[src/rtl/uart_pkg.sv]
// Shared UART types and constants.
// Used by the receiver now and the transmitter later.
package uart_pkg;

  localparam int DATA_BITS = 8;

  typedef enum logic [2:0] {
    IDLE,
    START,
    DATA,
    STOP,
    RECOVER
  } rx_state_t;

endpackage

[src/rtl/uart_baud_timer.sv]
// Loadable down-counter for bit timing.
// Ticks while at zero; reload with a full or half bit period.
module uart_baud_timer #(
  parameter int WAIT = 868
) (
  input  logic i_clk,
  input  logic i_rst,
  input  logic i_load_full,
  input  logic i_load_half,
  output logic o_tick
);

  localparam int CW = $clog2(WAIT);
  localparam logic [CW-1:0] FULL = CW'(WAIT - 1);
  localparam logic [CW-1:0] HALF = CW'(WAIT / 2 - 1);

  logic [CW-1:0] r_cnt;

  always_ff @(posedge i_clk or posedge i_rst) begin
    if (i_rst) begin
      r_cnt <= '0;
    end else if (i_load_full) begin
      r_cnt <= FULL;
    end else if (i_load_half) begin
      r_cnt <= HALF;
    end else if (r_cnt != '0) begin
      r_cnt <= r_cnt - CW'(1);
    end
  end

  assign o_tick = (r_cnt == '0);

endmodule

[src/rtl/uart_receiver.sv]
// 8N1 UART receive stage with a one-byte holding register
// and valid/ready handoff to the core.
module uart_receiver
  import uart_pkg::*;
#(
  parameter int WAIT = 868
) (
  input  logic                 clk,
  input  logic                 reset,
  input  logic                 uart_rx,
  output logic [DATA_BITS-1:0] rx_data,
  output logic                 rx_valid,
  input  logic                 rx_ready,
  output logic                 rx_frame_err,
  output logic                 rx_overrun
);

  rx_state_t            r_state;
  rx_state_t            w_next;
  logic [2:0]           r_bit;
  logic [DATA_BITS-1:0] r_shift;
  logic [DATA_BITS-1:0] r_data;
  logic                 r_valid;
  logic                 r_frame_err;
  logic                 r_overrun;

  logic w_tick;
  logic w_load_full;
  logic w_load_half;
  logic w_shift;
  logic w_stop;
  logic w_accept;

  uart_baud_timer #(
    .WAIT(WAIT)
  ) u_timer (
    .i_clk      (clk),
    .i_rst      (reset),
    .i_load_full(w_load_full),
    .i_load_half(w_load_half),
    .o_tick     (w_tick)
  );

  always_ff @(posedge clk or posedge reset) begin
    if (reset) r_state <= IDLE;
    else       r_state <= w_next;
  end

  always_comb begin
    w_next      = r_state;
    w_load_full = 1'b0;
    w_load_half = 1'b0;
    w_shift     = 1'b0;
    w_stop      = 1'b0;
    unique case (r_state)
      IDLE: begin
        if (!uart_rx) begin
          w_next      = START;
          w_load_half = 1'b1;
        end
      end
      START: begin
        if (w_tick) begin
          if (!uart_rx) begin
            w_next      = DATA;
            w_load_full = 1'b1;
          end else begin
            w_next = IDLE;
          end
        end
      end
      DATA: begin
        if (w_tick) begin
          w_shift     = 1'b1;
          w_load_full = 1'b1;
          if (r_bit == 3'(DATA_BITS - 1)) w_next = STOP;
        end
      end
      STOP: begin
        if (w_tick) begin
          w_stop = 1'b1;
          w_next = uart_rx ? IDLE : RECOVER;
        end
      end
      RECOVER: begin
        if (uart_rx) w_next = IDLE;
      end
      default: w_next = IDLE;
    endcase
  end

  // A pop in the stop-sample cycle frees the slot for the new byte.
  assign w_accept = w_stop && uart_rx && (!r_valid || rx_ready);

  always_ff @(posedge clk or posedge reset) begin
    if (reset) begin
      r_bit       <= '0;
      r_shift     <= '0;
      r_data      <= '0;
      r_valid     <= 1'b0;
      r_frame_err <= 1'b0;
      r_overrun   <= 1'b0;
    end else begin
      if (w_load_half) r_bit <= '0;
      else if (w_shift) r_bit <= r_bit + 3'd1;
      if (w_shift) r_shift <= {uart_rx, r_shift[DATA_BITS-1:1]};
      r_frame_err <= w_stop && !uart_rx;
      r_overrun   <= w_stop && uart_rx && r_valid && !rx_ready;
      if (w_accept) begin
        r_data  <= r_shift;
        r_valid <= 1'b1;
      end else if (r_valid && rx_ready) begin
        r_valid <= 1'b0;
      end
    end
  end

  assign rx_data      = r_data;
  assign rx_valid     = r_valid;
  assign rx_frame_err = r_frame_err;
  assign rx_overrun   = r_overrun;

endmodule

[config.mk]
export PLATFORM = ihp-sg13g2
export DESIGN_NAME = uart_receiver
export DESIGN_NICKNAME = d
export VERILOG_FILES = /design/src/rtl/uart_pkg.sv /design/src/rtl/uart_baud_timer.sv /design/src/rtl/uart_receiver.sv
export SDC_FILE = /design/constraint.sdc
export NUM_CORES = 1
export LEC_CHECK = 0
export BUFFER_PORTS_ARGS = -buffer_cell sg13g2_buf_4
export CAP_MARGIN = 20
export CORE_UTILIZATION = 57
export DETAILED_ROUTE_END_ITERATION = 10
export PLACE_DENSITY = 0.86
export SLEW_MARGIN = 20
export SYNTH_ARGS = -nofsm -noshare
export SYNTH_HDL_FRONTEND = slang
export SYNTH_HIERARCHICAL = 1
export SYNTH_SLANG_ARGS = --single-unit
[constraint.sdc]
create_clock -name clk -period 1.49 [get_ports clk]
set_input_delay 0.298 -clock clk [delete_from_list [all_inputs] [get_ports clk]]
set_output_delay 0.298 -clock clk [all_outputs]
set_load 0.01 [all_outputs]
==> flow_metrics.tcl, run 1 <==
set metrics [dict create \
    path_cells "nor4_2, nand3_1, inv_2, nor2b_2, buf_1, nand4_1, mux2_1" \
    synth-seq-cells 35 \
    final_common_cell "dfrbpq_1" \
    final_hold_viol_count 0 \
    outcome "complete, no violations" \
    setup_viol 0 \
    vdd_drop_max_mv 2.48 \
    wl_mm 4.56 \
    cts_tree "built" \
    synth-compound-area-share_pct 6.94 \
    pin_count 15 \
    synth_xor_area_share_pct 1.00 \
    place.port_buffers 14 \
    wl_per_cell_um 25.8 \
    clock_latency_ps 220 \
    core.rowCount 18 \
    initial_core_util_pct 60.0 \
    clockBufferDepth 2 \
    worst-endpoint-required_ps 1590 \
    antenna_found_initial 0 \
    hpwl_mm 3.32 \
    yosys.area_share.simple_pct 15.2 \
    clock-sinks 35 \
    drtIter0Drc 79 \
    ys_warn_count 4 \
    slowest_delay_ps 220 \
    drc 0 \
    endpoint_kind "register" \
    r2r_start "u_timer/r_cnt[5]" \
    groute.usage.overall_pct 6.10 \
    worstPathMaxFanout 5 \
    yosysUniqueCellTypes 29 \
    cellLeakagePower_nw 119 \
    vias 1193 \
    synthesis.instances 138 \
    synthesis.area_um2 2900 \
    min_period_ps 1380 \
    hp-class "input port to register" \
    relSlewSlack_pct 90.1 \
    gp_congestion 0.480 \
    postSynthAreaPerCell_um2 21.0 \
    tightest_slew_ps 249 \
    die_w_um 106 \
    viasPerCell 6.74 \
    grt_max_degree 9 \
    mostFrequentLayoutCells "dfrbpq_1, buf_4, mux2_1" \
    htree_levels 3 \
    max_freq_mhz 726 \
    synth_comb_area_leader "simple AND/OR/NAND/NOR gates" \
    seq_area_frac_synth_pct 59.1 \
    drt_pass1_iterations 4 \
    drv_slew 0 \
    layout.cells.non_filler 177 \
    critPathArrivalTime_ps 1480 \
    crit_start "u_timer/r_cnt[5]" \
    root_buffer "buf_4" \
    worst_hold_startpoint "uart_rx" \
    clkSlewWorstSetupHoldPaths_ps 40 \
    die_y_um 106 \
    postCtsHoldBufs 0 \
    crit_path_top_delay_cell "dfrbpq_1" \
    n_antenna_cell 0 \
    cts_buffers 9 \
    grt-ovfl-total 0 \
    drv_cap 0 \
    fin_total_pwr_w 0.00213 \
    ant_nets 0 \
    synthesis.nets 142 \
    drv_fanout 0 \
    die_area_um2 11300 \
    coreArea_um2 4830 \
    area_growth_syn_to_layout_pct 14.4 \
    grt_pass1_vias 1173 \
    synthMuxAreaShare_pct 12.6 \
    critPathLaunchType "register" \
    dp.cells 161 \
    tap_cells 0 \
    fin_skew_ps 5.92 \
    final_layout_size_suffix_gt1_share_pct 19.8 \
    grt_pass1_wl_mm 7.27 \
    power_density_nw_per_um2 641 \
    period_share_pct 92.5 \
    final_nets 178 \
    path_class "register to register" \
]
-- Yosys cell counts (all sizes together) --
master	n	area share [%]
a21o	3	1.3
a21oi	10	3.1
and2	2	0.63
and4	1	0.50
buf	4	2.9
dfrbpq	35	59
inv	12	2.3
mux2	20	13
nand2	6	1.5
nand2b	1	0.31
nand3	4	1.3
nand3b	2	0.88
nand4	2	0.75
nor2	11	2.9
nor2b	3	1.1
nor3	1	0.56
nor4	6	2.6
o21ai	8	2.5
or2	1	0.31
or3	2	0.94
or4	2	1.0
xnor2	1	0.50
xor2	1	0.50
-- power by group --
group | switching [W] | internal [W]
logic | 0.000119 | 0.000105
registers | 0.0000653 | 0.00139
clock network | 0.000215 | 0.000231
total | 0.000400 | 0.00173
-- final timing paths --
kind | end | slack (ps) | depth (start not counted)
max | r_bit[1] | 110 | 7
min | r_state[2] | 240 | 2
max reg2reg | r_bit[1] | 110 | 7
min reg2reg | r_state[0] | 310 | 2
max in group asynchronous | r_shift[3] | 760 | 3
min in group asynchronous | u_timer/r_cnt[8] | 420 | 2
-- cell families (layout without fill, tap and decap cells) --
logic type / after synthesis / in the layout
AO/OA/AOI/OAI: 21 / 21
XOR/XNOR: 2 / 2
buffers and inverters: 16 / 55
flip-flops: 35 / 35
multiplexers: 20 / 20
AND/OR/NAND/NOR: 44 / 44
-- sequential cells by signal (all words and copies together), names as in the netlist --
register and count:
rx_frame_err 1, rx_data 8, rx_overrun 1, r_state 3, r_bit 3, u_timer/r_cnt 10
r_shift 8, rx_valid 1
-- worst max-delay path: cells and delay by family (launching register included) --
family / cells / cell delay (ps)
buffers and inverters: 2 / 210
DFF: 1 / 220
muxes: 1 / 180
and+or+nand+nor: 4 / 650
-- metal layers --
metal   global-route usage [%]  wire [µm]
Metal2                    15.4       2390
Metal3                    9.46       1940
Metal4                   0.304        234
Metal5                       0          0
-- layout make-up --
cell class | instances | area, µm²
multi-input combinational | 87 | 1060
timing repair buffer | 29 | 319
clock inverter | 5 | 27.2
sequential | 35 | 1720
inverter | 12 | 67.1
clock buffer | 9 | 131
fill | 203 | 1510
-- per-stage QoR --
| stage | utilization, % | setup slack, ps | TNS (ps) | area, µm² | hold slack, ps |
|---|---|---|---|---|---|
| 3_3_place_gp | 64.6 | 68.8 | 0 | 3120 | 283 |
| 2_1_floorplan | - | 109 | 0 | 2900 | 272 |
| 5_1_grt | 68.7 | -10.5 | -10.5 | 3320 | 234 |
| 3_5_place_dp | 64.6 | -1.46 | -1.66 | 3120 | 306 |
| 4_1_cts | 67.9 | 27.8 | 0 | 3280 | 240 |
| 6_report | 68.7 | 112 | 0 | 3320 | 241 |
-- what timing repair did --
item,CTS,global route
hold endpoints to repair,0,0
pin swaps,0,4
gates resized for setup,1,4
setup buffers,0,2
endpoints found under the setup margin,8,21
(Power assumes the default switching activity.)
==> run 2: changes to the inputs <==
CORE_MARGIN = 20   (was default)
CTS_BUF_LIST = sg13g2_buf_4 sg13g2_buf_8 sg13g2_buf_16   (was default)
==> run 2 against run 1 <==
Setup slack worse by 29 ps. Via count is 3.3% lower. Hold slack worse by 13 ps. Clock power is 2% higher. Critical path type unchanged. Fmax is 2.0% lower.
==> flow_metrics.tcl, run 2 (synthesis results as in run 1) <==
set metrics [dict create \
    drt_pass1_iterations 4 \
    reg2reg_depth 6 \
    swShare_pct 19.1 \
    outcome "complete, no violations" \
    gp_congestion 0.496 \
    cts_buffers 9 \
    postCtsHoldBufs 0 \
    pwr-share-seq_pct 68.5 \
    tap_cells 0 \
    root_buffer "buf_4" \
    tightest_slew_ps 258 \
    hpwl_mm 3.45 \
    vdd_drop_max_mv 3.19 \
    n_antenna_cell 0 \
    crit_family "simple AND/OR/NAND/NOR gates" \
    multi_input_area_um2 1060 \
    design_area_um2 3350 \
    groute.usage.overall_pct 5.50 \
    wl_metal4_um 54 \
    register_area_um2 1710 \
    rsz0062_at_grt "no" \
    crit_path_top_delay_cell "and4_2" \
    cellLeakagePower_nw 116 \
    cts_tree "built" \
    p_int_w 0.00172 \
    critPathLaunchType "register" \
    wl_mm 4.57 \
    drv_slew 0 \
    area_growth_syn_to_layout_pct 15.6 \
    grt-ovfl-total 0 \
    pin_count 15 \
    die_y_um 111 \
    worstPathMaxFanout 8 \
    grt_pass1_vias 1136 \
    setup_viol 0 \
    path_class "register to register" \
    endpoint_kind "register" \
    slowest_delay_ps 280 \
    cp_num_cells 6 \
    place.port_buffers 14 \
    drv_fanout 0 \
    die_area_um2 12400 \
    final_common_cell "dfrbpq_1" \
    htree_levels 3 \
    period_share_pct 94.4 \
    ant_nets 0 \
    antenna_found_initial 0 \
    p_comb_share_pct 10.2 \
    hp-class "input port to register" \
    wl_per_cell_um 25.4 \
    nFillCells 205 \
    pwr-share-clk_pct 21.3 \
    mostFrequentLayoutCells "dfrbpq_1, buf_4, mux2_1" \
    regToRegEndpoint "rx_data[4]" \
    final_nets 181 \
    r2r_start "u_timer/r_cnt[5]" \
    fin_skew_ps 3.47 \
    worst-endpoint-required_ps 1600 \
    final_hold_viol_count 0 \
    coreArea_um2 4830 \
    viasPerCell 6.41 \
    vias 1154 \
    r2r_setup_slack_ps 80 \
    core.rowCount 18 \
    largest_register "u_timer/r_cnt" \
    placed_area_um2 3140 \
    initial_core_util_pct 60.0 \
    worst_slack_ps 83.3 \
    worst-path-buf-inv 1 \
    min_period_ps 1410 \
    p_sw_w 0.000408 \
    grt_pass1_wl_mm 7.26 \
    power_density_nw_per_um2 636 \
    largest_reg_flops 10 \
    drtIter0Drc 80 \
    critPathArrivalTime_ps 1510 \
    die_w_um 111 \
    final_layout_size_suffix_gt1_share_pct 19.4 \
    drc 0 \
    clock-sinks 35 \
    preCtsSetupSlack_ps -32.1 \
    critical_path.endpoint "rx_data[4]" \
    clock_latency_ps 220 \
    clkSlewWorstSetupHoldPaths_ps 40 \
    relSlewSlack_pct 89.7 \
    clockBufferDepth 2 \
    dr_wl_metal3_mm 1.72 \
    grt_max_degree 9 \
    max_freq_mhz 711 \
    crit_start "u_timer/r_cnt[5]" \
    drv_cap 0 \
    metal2_length_mm 2.79 \
    path_cells "nor4_2, nand3_1, inv_1, nor2b_2, and4_2, mux2_1" \
]
## run 2: worst reg2reg max path, stage delays in order (launching register included)
cell,delay (ps)
dfrbpq_1,230
nor4_2,190
nand3_1,130
inv_1,110
nor2b_2,160
and4_2,280
mux2_1,200
## run 2: per-stage QoR
step | total power [W] | TNS (ps) | std cells | hold WS, ps | utilization, %
floorplan | 0.00162 | 0 | 138 | 272 | -
global placement | 0.00165 | 0 | 163 | 294 | 65.0
detailed placement | 0.00167 | -168 | 163 | 306 | 65.0
CTS | 0.00212 | 0 | 177 | 221 | 68.3
global route | 0.00221 | 0 | 180 | 216 | 69.4
finish | 0.00213 | 0 | 180 | 229 | 69.4
## run 2: what timing repair did
action                     4_1_cts  5_1_grt
setup endpoints to repair        8       20
cloned                           0        0
setup buffers                    0        3
gates resized for setup          1        2
pin swaps                        0        4
## run 2: worst min-delay path by stage
stage / startpoint / to / slack [ps] / cells past startpoint
global route: uart_rx / r_state[2] / 220 / 2
floorplan: r_bit[2] / r_state[0] / 270 / 2
CTS: uart_rx / r_state[2] / 220 / 2
detailed placement: u_timer/r_cnt[3] / u_timer/r_cnt[3] / 310 / 2
global placement: r_bit[2] / r_state[0] / 290 / 2
finish: uart_rx / r_state[2] / 230 / 2
## run 2: metal layers
metal | share of wire, % | track usage, % | up-vias
Metal1 | - | - | 593
Metal2 | 61 | 16.2 | 531
Metal3 | 38 | 7.07 | 26
Metal4 | 1.2 | 0 | 4
Metal5 | 0.26 | 0 | -
## run 2: area by class of cell
cell class / instances / area share (%)
inverter: 12 / 1.95
clock inverter: 5 / 0.812
multi-input combinational: 87 / 31.6
clock buffer: 9 / 3.90
sequential: 35 / 51.1
timing repair buffer: 32 / 10.6
## run 2: power by group through the flow
| stage | clock (W) | combinational (W) | sequential (W) |
|---|---|---|---|
| after global routing | 0.000501 | 0.000238 | 0.00147 |
| after floorplan | 0 | 0.000166 | 0.00145 |
| final | 0.000454 | 0.000218 | 0.00146 |
| after detailed placement | 0 | 0.000209 | 0.00146 |
| after CTS | 0.000465 | 0.000211 | 0.00145 |
| after global placement | 0 | 0.000196 | 0.00145 |
